<file path="config.mk">
export PLATFORM = asap7
export DESIGN_NAME = spider_wave_scheduler
export DESIGN_NICKNAME = d
export VERILOG_FILES = /design/src/rtl/spider_pkg.sv /design/src/rtl/frame_divider.sv /design/src/rtl/spider_wave_scheduler.sv
export SDC_FILE = /design/constraint.sdc
export NUM_CORES = 1
export LEC_CHECK = 0
export BUFFER_PORTS_ARGS = -buffer_cell BUFx2_ASAP7_75t_R
export CAP_MARGIN = 10
export CORE_MARGIN = 1.2
export CORE_UTILIZATION = 40
export CORNER = TC
export CTS_CLUSTER_SIZE = 20
export DETAILED_ROUTE_END_ITERATION = 8
export PLACE_DENSITY = 0.69
export SLEW_MARGIN = 25
export SYNTH_ARGS = -nofsm -noshare
export SYNTH_HDL_FRONTEND = slang
export SYNTH_SLANG_ARGS = --single-unit
</file>
<file path="constraint.sdc">
# times in ps, capacitances in fF
create_clock -name clk25 -period 835 [get_ports clk25]
set_input_delay 125.25 -clock clk25 [delete_from_list [all_inputs] [get_ports clk25]]
set_output_delay 125.25 -clock clk25 [all_outputs]
set_load 1 [all_outputs]
</file>
<file path="src/rtl/spider_pkg.sv">
// Shared types and constants for the spider wave scheduler.
// Defaults are also read by the HUD.
package spider_pkg;

  typedef enum logic [2:0] {
    ST_IDLE   = 3'd0,
    ST_SPAWN  = 3'd1,
    ST_SETTLE = 3'd2,
    ST_RUN    = 3'd3,
    ST_GAP    = 3'd4,
    ST_DONE   = 3'd5
  } state_t;

  localparam int NUM_SPIDERS     = 4;
  localparam int DEF_BASE_PERIOD = 4;
  localparam int DEF_MIN_PERIOD  = 1;
  localparam int DEF_GAP_FRAMES  = 60;
  localparam int DEF_MAX_WAVES   = 8;

  // max(minp, base - wave) without wrapping below zero
  function automatic logic [4:0] step_period(
    input logic [3:0] wave,
    input logic [4:0] base,
    input logic [4:0] minp
  );
    logic [4:0] w;
    w = {1'b0, wave};
    if (base > w && (base - w) >= minp)
      return base - w;
    return minp;
  endfunction

endpackage

</file>
<file path="src/rtl/frame_divider.sv">
// Pause-gated frame_tick counter with a one-cycle
// terminal pulse; wraps to zero on the terminal tick.
module frame_divider (
  input  logic       clk25,
  input  logic       reset_n,
  input  logic       clr,
  input  logic       en,
  input  logic       tick,
  input  logic       pause,
  input  logic [7:0] term,
  output logic       hit
);

  logic [7:0] cnt;
  logic       adv;

  assign adv = en && tick && !pause;
  assign hit = adv && (cnt == term);

  always_ff @(posedge clk25 or negedge reset_n) begin
    if (!reset_n)
      cnt <= '0;
    else if (clr || hit)
      cnt <= '0;
    else if (adv)
      cnt <= cnt + 8'd1;
  end

endmodule

</file>
<file path="src/rtl/spider_wave_scheduler.sv">
// Wave sequencer: spawn pulse, per-frame step enable that
// speeds up each wave, clear detection and inter-wave gap.
module spider_wave_scheduler
  import spider_pkg::*;
#(
  parameter int BASE_PERIOD = DEF_BASE_PERIOD,
  parameter int MIN_PERIOD  = DEF_MIN_PERIOD,
  parameter int GAP_FRAMES  = DEF_GAP_FRAMES,
  parameter int MAX_WAVES   = DEF_MAX_WAVES
) (
  input  logic                   clk25,
  input  logic                   reset_n,
  input  logic                   frame_tick,
  input  logic                   start,
  input  logic                   pause,
  input  logic                   abort,
  input  logic [NUM_SPIDERS-1:0] spider_alive_vec,
  output logic                   reset_spider,
  output logic                   step_en,
  output logic [3:0]             wave_num,
  output logic                   wave_active,
  output logic                   game_done,
  output logic [2:0]             state_o
);

  localparam logic [3:0] LAST_WAVE = 4'(MAX_WAVES - 1);
  localparam logic [7:0] GAP_TERM  = 8'(GAP_FRAMES - 1);

  state_t     state;
  logic [4:0] period;
  logic       all_dead;
  logic       step_hit;
  logic       gap_hit;

  assign all_dead = (spider_alive_vec == '0);
  assign period   = step_period(wave_num,
                      5'(BASE_PERIOD), 5'(MIN_PERIOD));
  assign state_o  = state;

  // Clear wins over a same-cycle tick, so the step
  // counter is held off once every spider is dead.
  frame_divider u_step (
    .clk25   (clk25),
    .reset_n (reset_n),
    .clr     (abort || state != ST_RUN),
    .en      (state == ST_RUN && !all_dead),
    .tick    (frame_tick),
    .pause   (pause),
    .term    ({3'b000, period - 5'd1}),
    .hit     (step_hit)
  );

  frame_divider u_gap (
    .clk25   (clk25),
    .reset_n (reset_n),
    .clr     (abort || state != ST_GAP),
    .en      (state == ST_GAP),
    .tick    (frame_tick),
    .pause   (pause),
    .term    (GAP_TERM),
    .hit     (gap_hit)
  );

  always_ff @(posedge clk25 or negedge reset_n) begin
    if (!reset_n) begin
      state        <= ST_IDLE;
      reset_spider <= 1'b0;
      step_en      <= 1'b0;
      wave_num     <= '0;
      wave_active  <= 1'b0;
      game_done    <= 1'b0;
    end else if (abort) begin
      state        <= ST_IDLE;
      reset_spider <= 1'b0;
      step_en      <= 1'b0;
      wave_num     <= '0;
      wave_active  <= 1'b0;
      game_done    <= 1'b0;
    end else begin
      reset_spider <= 1'b0;
      step_en      <= 1'b0;
      unique case (state)
        ST_IDLE: begin
          if (start) begin
            state        <= ST_SPAWN;
            wave_num     <= '0;
            reset_spider <= 1'b1;
          end
        end
        ST_SPAWN: begin
          state       <= ST_SETTLE;
          wave_active <= 1'b1;
        end
        ST_SETTLE: state <= ST_RUN;
        ST_RUN: begin
          if (all_dead) begin
            state       <= ST_GAP;
            wave_active <= 1'b0;
          end else begin
            step_en <= step_hit;
          end
        end
        ST_GAP: begin
          if (gap_hit) begin
            if (wave_num == LAST_WAVE) begin
              state     <= ST_DONE;
              game_done <= 1'b1;
            end else begin
              state        <= ST_SPAWN;
              wave_num     <= wave_num + 4'd1;
              reset_spider <= 1'b1;
            end
          end
        end
        ST_DONE: begin
          if (start) begin
            state        <= ST_SPAWN;
            wave_num     <= '0;
            game_done    <= 1'b0;
            reset_spider <= 1'b1;
          end
        end
        default: state <= ST_IDLE;
      endcase
    end
  end

endmodule
</file>
==> results.json, run 1 <==
{
  "status": "completed",
  "holdWs_ps": 65.5,
  "chipWidth_microns": 10.1,
  "cp_max_fo": 10,
  "r2r_start": "state_o[2]",
  "drc_errors": 0,
  "cellPowerDensity_nw_per_um2": 3150,
  "cts_made_buffers": 3,
  "grt_usage_pct": 5.25,
  "ys_types": 35,
  "postCtsHoldBufs": 0,
  "r2r_end": "wave_num[2]",
  "detailroute.via_count": 1698,
  "rows": 28,
  "critPathArrivalTime_ps": 211,
  "worst_hold_path_type": "reg -> reg",
  "min_period_ps": 336,
  "layout.nets": 227,
  "fin_skew_ps": 5.00,
  "fin_crit_sh_pct": 40.3,
  "area_growth_pct": 16.4,
  "drive_gt1_share_pct": 25.5,
  "cp-end-kind": "primary output",
  "path_class": "reg -> out",
  "r2r_cells": 5,
  "fin_util_pct": 47.9,
  "post_cts.repair.setup_buffers": 0,
  "whs_endpoint": "wave_num[3]",
  "cts_tree": "done",
  "layout_common_cells": "DFFASRHQNx1, TIEHIx1, INVx1",
  "critPathLaunchType": "flop",
  "relSlewSlack_pct": 62.3,
  "grt_max_degree": 28,
  "setup_viol": 0,
  "slew_viol_final": 0,
  "hold_viol": 0,
  "rrSetupSlack_ps": 504,
  "yosys_warnings": 1,
  "netlist.area_leader.share_pct": 42.9,
  "grt_pass1_wl_microns": 710,
  "wl_per_cell_microns": 1.54,
  "clk_pin_slew_worst_paths_ps": 45,
  "synth_top_area_cell": "DFFASRHQNx1",
  "synth_area_per_cell_sq_um": 0.139,
  "portBuffers": 20,
  "ctsResizeCount": 0,
  "clockBufferDepth": 2,
  "post_drt_via_cell_ratio": 6.24,
  "max-cap-violations": 0,
  "htree_levels": 1,
  "syn_inst": 172,
  "fmax_ghz": 2.97,
  "hold_start": "wave_num[3]",
  "num_antenna_cells": 0,
  "antenna_left": 0,
  "grt_pass1_vias": 1632,
  "whs_path_depth": 1,
  "fin_area_sq_um": 27.8,
  "ir_drop_mv": 0.839,
  "leakage_nw": 18.9,
  "gp_congestion": 0.539,
  "yosys-top-cells-area": "DFFASRHQNx1, AND3x1, INVx1",
  "grt-ovfl-total": 0,
  "start_util_pct": 41.1,
  "clkLatencyLatePin_ps": 51,
  "wl_microns": 418,
  "dieArea_sq_um": 102,
  "synthesis.area_sq_um": 23.9,
  "synth_seq_cells": 27,
  "die_h_microns": 10.1,
  "tns_ps": 0,
  "worst-endpoint-required_ps": 710,
  "clock-sinks": 27,
  "placeableCoreArea_sq_um": 58.0,
  "cts-root-buf": "BUFx2",
  "drtIter0Drc": 33,
  "ys_seq_area_share_pct": 42.9,
  "firstDrtPassIters": 4,
  "pin_count": 21,
  "dp_hpwl_microns": 322,
  "worst_pin_slew_ps": 121,
  "grt_setup_unrepaired": "no",
  "placed_area_sq_um": 27.5
}
-- layout make-up --
class / instances / area (sq um)
Fill cell: 341 / 30.2
Sequential cell: 27 / 10.2
Multi-Input combinational cell: 110 / 11.7
Tie cell: 27 / 1.18
Inverter: 28 / 1.27
Timing Repair Buffer: 20 / 1.46
Clock buffer: 4 / 0.292
Tap cell: 56 / 1.63
-- worst max-delay path, cell delays in order (launching register included) --
cell	delay (ps)
DFFASRHQNx1	105
INVx3	28
BUFx2	25
-- metal layers --
layer | vias up | GRT usage [%] | wire length (microns)
M2 | 956 | 11.6 | 167
M7 | - | 0 | 0
M1 | 663 | - | -
M5 | 0 | 1.09 | 7
M6 | 0 | 0 | 0
M3 | 71 | 10.9 | 209
M4 | 8 | 1.81 | 34
-- kinds of logic (layout without fill, tap and decap cells) --
group	after synthesis	after routing	share of synthesized area, %
xor+xnor	7	7	4.83
simple gates	63	63	25.3
other cells	1	27	0.183
compound gates	40	40	18.9
buf+inv	34	52	7.82
flops	27	27	42.9
-- worst max-delay path by stage --
stage / start / endpoint / slack, ps / depth (start not counted)
2_1_floorplan: spider_alive_vec[1] / u_step.cnt[5] / 512 / 5
3_3_place_gp: abort / wave_num[2] / 450 / 6
3_5_place_dp: abort / wave_num[2] / 447 / 6
4_1_cts: state_o[2] / state_o[2] / 499 / 2
5_1_grt: state_o[2] / state_o[2] / 490 / 2
6_report: state_o[2] / state_o[2] / 499 / 2
-- registers in the layout, summed over array words and instances (netlist names) --
signal / count
wave_num: 4
game_done: 1
wave_active: 1
reset_spider: 1
u_step.cnt: 8
u_gap.cnt: 8
step_en: 1
state_o: 3
-- synthesized netlist by cell type (all sizes together) --
| cell | instances |
|---|---|
| AND2 | 9 |
| AND3 | 17 |
| AND4 | 11 |
| AND5 | 2 |
| AO21 | 12 |
| AO211 | 1 |
| AO221 | 2 |
| AO32 | 3 |
| AOI21 | 6 |
| AOI22 | 2 |
| BUF | 6 |
| DFFASRHQN | 27 |
| INV | 28 |
| NAND2 | 6 |
| NOR2 | 3 |
| OA21 | 3 |
| OA211 | 6 |
| OAI21 | 5 |
| OR2 | 2 |
| OR3 | 7 |
| OR4 | 4 |
| OR5 | 2 |
| TIEHI | 1 |
| XNOR2 | 5 |
| XOR2 | 2 |
-- stage by stage --
step / total power, mW / cells / setup slack, ps
after detailed placement: 0.0722 / 268 / 447
final: 0.0874 / 272 / 499
after global routing: 0.0915 / 272 / 490
after global placement: 0.0722 / 268 / 450
after CTS: 0.0876 / 272 / 499
after floorplan: 0.0679 / 198 / 512
-- power by group --
group          internal, mW  switching [mW]  total (mW)
Combinational        0.0173          0.0190      0.0363
Clock               0.00492          0.0112      0.0161
Sequential           0.0278         0.00718      0.0349
Total                0.0500          0.0374      0.0874
(Power assumes the default switching activity.)
==> inputs of run 2 (changes only) <==
ABC_AREA = 1   (was unset)
PLACE_DENSITY = 0.71   (was 0.69)
clock period = 270 ps   (was 835 ps; I/O delays follow)
==> results.json, run 2 <==
{
  "cp-end-kind": "flop",
  "layout.nets": 294,
  "top_usage_layer": "M2",
  "async_reset_ff_share_pct": 100,
  "cts_tree": "done",
  "yosys_most_used_dff": "DFFASRHQNx1",
  "layout_commonest_cell": "INVx1",
  "placeableCoreArea_sq_um": 63.4,
  "drc_errors": 0,
  "worst_hold_path_type": "in -> async",
  "slew_viol_final": 0,
  "synth_most_common_cell": "INVx1",
  "detailroute.via_count": 1852,
  "fmax_ghz": 3.73,
  "ys_types": 26,
  "num_antenna_cells": 0,
  "ir_drop_mv": 2.95,
  "post-place-cells": 327,
  "grt_usage_pct": 5.00,
  "rrSetupSlack_ps": 2,
  "start_util_pct": 41.9,
  "rows": 29,
  "htree_levels": 1,
  "m4_usage_pct": 1.16,
  "grtUsagem3_pct": 9.38,
  "ys_seq_area_share_pct": 38.6,
  "place_ws_ps": 3.48,
  "grt_pass1_wl_microns": 742,
  "die_h_microns": 10.5,
  "clkLatencyLatePin_ps": 51,
  "critPathLaunchType": "flop",
  "clockBufferDepth": 2,
  "fin_util_pct": 53.8,
  "max-cap-violations": 0,
  "clock-sinks": 27,
  "fin_crit_sh_pct": 99.3,
  "worst_slack_ps": 1.92,
  "synth_seq_cells": 27,
  "min_period_ps": 268,
  "layout_common_cells": "INVx1, NOR2x1, BUFx3",
  "fin_area_sq_um": 34.1,
  "finalNonFillerCells": 341,
  "synth_area_per_cell_sq_um": 0.132,
  "m3_length_microns": 207,
  "antenna_left": 0,
  "grt-ovfl-total": 0,
  "grt_use_m2_pct": 12.3,
  "dieArea_sq_um": 111,
  "synthesis.area_sq_um": 26.6,
  "relSlewSlack_pct": 61.0,
  "cts_made_buffers": 3,
  "pin_count": 21,
  "yosys-top-cells-count": "INVx1, NOR2x1, DFFASRHQNx1",
  "grt_max_degree": 28,
  "drtIter0Drc": 12,
  "gp_congestion": 0.537,
  "placed_area_sq_um": 32.9,
  "synth_top_area_cell": "DFFASRHQNx1",
  "netlist.area_leader.share_pct": 38.6,
  "worst-endpoint-required_ps": 305,
  "critPathArrivalTime_ps": 303,
  "cellPowerDensity_nw_per_um2": 8850,
  "syn_inst": 201,
  "firstDrtPassIters": 2,
  "m2Wirelength_microns": 190,
  "yosys-top-cells-area": "DFFASRHQNx1, NOR2x1, OAI21x1",
  "tns_ps": 0,
  "wl_microns": 441,
  "postCtsHoldBufs": 0,
  "yosys_warnings": 1,
  "grt_setup_unrepaired": "yes",
  "hold_viol": 0,
  "dp_hpwl_microns": 358,
  "path_class": "reg -> reg",
  "area_growth_pct": 28.6,
  "status": "completed",
  "drive_gt1_share_pct": 35.0,
  "post_drt_via_cell_ratio": 5.43,
  "fin_skew_ps": 5.34,
  "reg_top3": "u_gap.cnt: 8 flops, u_step.cnt: 8 flops, wave_num: 4 flops",
  "chipWidth_microns": 10.5,
  "routed-wl-m4_microns": 28,
  "worst_pin_slew_ps": 125,
  "leakage_nw": 28.3,
  "wl_per_cell_microns": 1.29,
  "portBuffers": 20,
  "grt_pass1_vias": 1745,
  "clk_pin_slew_worst_paths_ps": 43,
  "cts-root-buf": "BUFx2",
  "setup_viol": 0,
  "cp_max_fo": 5
}
[run 2: cell types whose count changed after synthesis, moves of 4 or more]
cell and change:
NOR2x1 +27, AND4x1 -9, NAND2x1 +9, AND3x1 -8, OAI21x1 +8, NAND2x2 +7, NAND3x1 +7, OA211x2 -6
INVx1 +5, OA21x2 +4, XOR2x2 +4
[run 2: timing repair]
item,in CTS,in global routing
setup buffers,3,6
endpoints found under the hold margin,0,0
gates cloned,0,1
pin swaps,3,11
setup endpoints to repair,4,19
gates resized for setup,0,2
[run 2: area by class of cell]
type | count | area [sq um]
Fill cell | 373 | 29.3
Multi-Input combinational cell | 135 | 14.5
Sequential cell | 27 | 10.2
Timing Repair Buffer | 52 | 4.37
Inverter | 37 | 1.78
Tap cell | 58 | 1.69
Tie cell | 27 | 1.18
Clock buffer | 4 | 0.292
Timing Repair inverter | 1 | 0.0875
[run 2: kinds of logic (layout without fill, tap and decap cells)]
family	Yosys count	in the layout	share of synthesized area [%]
compound gates	38	38	15.5
flops	27	27	38.6
xor+xnor	7	7	4.23
buf+inv	38	94	7.03
simple gates	90	90	34.5
other cells	1	27	0.165
[run 2: path summary, 6_finish.rpt]
path                               from  depth (start not counted)           end
max                          state_o[0]                          9   wave_num[1]
min                             reset_n                          1   wave_active
max reg2reg                  state_o[0]                          9   wave_num[1]
min reg2reg                u_gap.cnt[2]                          1  u_gap.cnt[2]
max in group asynchronous       reset_n                          1   wave_num[0]
min in group clk25                abort                          2   wave_active
[run 2: stage by stage]
| stage | hold slack, ps | power (mW) |
|---|---|---|
| detailed placement | 61.0 | 0.245 |
| floorplan | 19.3 | 0.196 |
| CTS | 3.14 | 0.299 |
| global route | 2.18 | 0.316 |
| global placement | 59.9 | 0.244 |
| finish | 1.02 | 0.302 |
[run 2: report_power, final]
part           internal [mW]  switching (mW)  leakage [nW]
Sequential            0.0836          0.0105          3.86
Clock                 0.0152          0.0340         0.273
Combinational         0.0755          0.0831          24.1
[run 2: worst max-delay path, stage by stage (launching register included)]
cell	delay, ps
DFFASRHQNx1	83
NAND2x2	30
NOR2x2	18
NAND2x2	13
INVx2	9
AOI21x1	23
BUFx3	29
INVx6	10
AO21x1	26
NAND2x2	11
[run 2: per-layer routing]
| layer | vias up | share of wire (%) |
|---|---|---|
| M7 | - | 0 |
| M6 | 0 | 0 |
| M3 | 75 | 47 |
| M2 | 999 | 43 |
| M4 | 10 | 6.3 |
| M1 | 768 | - |
| M5 | 0 | 3.2 |
==> inputs of run 3 (changes only) <==
CORE_MARGIN = 1   (was 1.2)
PLACE_DENSITY = 0.74   (was 0.71)
SETUP_SLACK_MARGIN = 15.0   (was unset)
==> results.json, run 3 (same netlist as run 2, synthesis figures left out) <==
{
  "gp_congestion": 0.527,
  "clockBufferDepth": 2,
  "top_usage_layer": "M2",
  "place_ws_ps": 1.46,
  "leakage_nw": 33.0,
  "ir_drop_mv": 3.01,
  "cts-root-buf": "BUFx2",
  "dieArea_sq_um": 103,
  "layout_common_cells": "BUFx3, INVx1, DFFASRHQNx1, TIEHIx1, NOR2x1",
  "grt_use_m2_pct": 14.0,
  "max-cap-violations": 0,
  "rrSetupSlack_ps": 5,
  "m2Wirelength_microns": 180,
  "layout_commonest_cell": "BUFx3",
  "fin_skew_ps": 4.87,
  "dp_hpwl_microns": 362,
  "worst_slack_ps": 5.05,
  "hold_viol": 9,
  "cts_tree": "done",
  "htree_levels": 1,
  "m4_usage_pct": 1.18,
  "worst_pin_slew_ps": 119,
  "cp-end-kind": "flop",
  "critPathArrivalTime_ps": 306,
  "grt_setup_unrepaired": "yes",
  "setup_viol": 0,
  "grt_pass1_wl_microns": 813,
  "area_growth_pct": 37.8,
  "grtUsagem3_pct": 12.6,
  "fmax_ghz": 3.77,
  "worst_hold_path_type": "in -> async",
  "cp_max_fo": 8,
  "layout.nets": 307,
  "wl_microns": 486,
  "crit_top_cell": "NOR2x1",
  "slew_viol_final": 0,
  "cts_made_buffers": 3,
  "grt_usage_pct": 6.15,
  "min_period_ps": 265,
  "start_util_pct": 41.9,
  "reg_top3": "u_gap.cnt: 8 flops, u_step.cnt: 8 flops, wave_num: 4 flops",
  "detailroute.via_count": 1969,
  "num_antenna_cells": 0,
  "critPathLaunchType": "flop",
  "max_stage_delay_ps": 82,
  "wl_per_cell_microns": 1.37,
  "relSlewSlack_pct": 62.7,
  "drtIter0Drc": 35,
  "tns_ps": 0,
  "drc_errors": 0,
  "grt-ovfl-total": 0,
  "grt_max_degree": 28,
  "firstDrtPassIters": 3,
  "holdWs_ps": -0.554,
  "worstPathCellList": "XNOR2x2, NOR2x1, NAND2x1, AO21x1, INVx1, OAI21x1, BUFx6f, NOR2x1",
  "antenna_left": 0,
  "fin_crit_sh_pct": 98.1,
  "chipWidth_microns": 10.1,
  "drive_gt1_share_pct": 41.2,
  "die_h_microns": 10.1,
  "cellPowerDensity_nw_per_um2": 9110,
  "clk_pin_slew_worst_paths_ps": 46,
  "cpMaxStageDelayCell": "DFFASRHQNx1",
  "nFillCells": 336,
  "clkLatencyLatePin_ps": 52,
  "routed-wl-m4_microns": 45,
  "clock-sinks": 27,
  "status": "complete, but fails checks",
  "failed_checks": "negative hold slack",
  "rows": 29,
  "path_class": "reg -> reg",
  "post_drt_via_cell_ratio": 5.56,
  "pin_count": 21,
  "grt_pass1_vias": 1901,
  "placeableCoreArea_sq_um": 63.4,
  "worst-endpoint-required_ps": 311,
  "m3_length_microns": 243,
  "portBuffers": 20
}
run 3: report_power, final:
| part | internal [mW] | switching [mW] |
|---|---|---|
| Combinational | 0.0829 | 0.0956 |
| Sequential | 0.0836 | 0.00832 |
| Clock | 0.0271 | 0.0360 |
| Total | 0.194 | 0.140 |
run 3: timing repair:
item                                    4_1_cts  5_1_grt
gates resized for setup                      14       10
gates cloned                                  1        0
setup buffers                                18        4
hold buffers                                  0        0
endpoints found under the setup margin       23       21
pin swaps                                    15       18
run 3: critical path, delay by kind of cell, from the launching register on:
| family | cells | cell delay, ps |
|---|---|---|
| flops | 1 | 82 |
| xor+xnor | 1 | 49 |
| simple gates | 3 | 42 |
| compound gates | 2 | 39 |
| buf+inv | 2 | 38 |
run 3: metal layers:
layer  part of all wire [%]  up-vias
M1                        -      793
M2                       37     1061
M3                       50      104
M4                      9.3       11
M5                      3.3        0
M6                        0        0
M7                        0        -
run 3: worst paths after layout:
path | start | end | cells after the start
max | wave_num[0] | u_step.cnt[1] | 8
min | reset_n | u_gap.cnt[0] | 1
max reg2reg | wave_num[0] | u_step.cnt[1] | 8
min reg2reg | wave_active | wave_active | 1
max in group asynchronous | reset_n | u_step.cnt[6] | 1
min in group clk25 | abort | wave_active | 2
run 3: layout make-up:
cell class	count	area [sq um]	area share, %
clock buffers	4	0.423	1.16
inverters	37	1.85	5.06
multi-input cells	135	15.3	41.8
flip-flops and latches	27	10.2	28.0
well taps	58	1.69	4.62
tie cells	27	1.18	3.23
repair buffers	65	5.80	15.9
repair inverters	1	0.117	0.319
run 3: metrics by stage:
step / total power [mW] / instances / instance area [sq um] / util [%]
after floorplan: 0.196 / 227 / 27.7 / -
after global placement: 0.243 / 328 / 33.1 / 52.2
after detailed placement: 0.244 / 328 / 33.1 / 52.2
after CTS: 0.333 / 351 / 35.9 / 56.6
after global routing: 0.346 / 354 / 36.6 / 57.7
final: 0.334 / 354 / 36.6 / 57.7
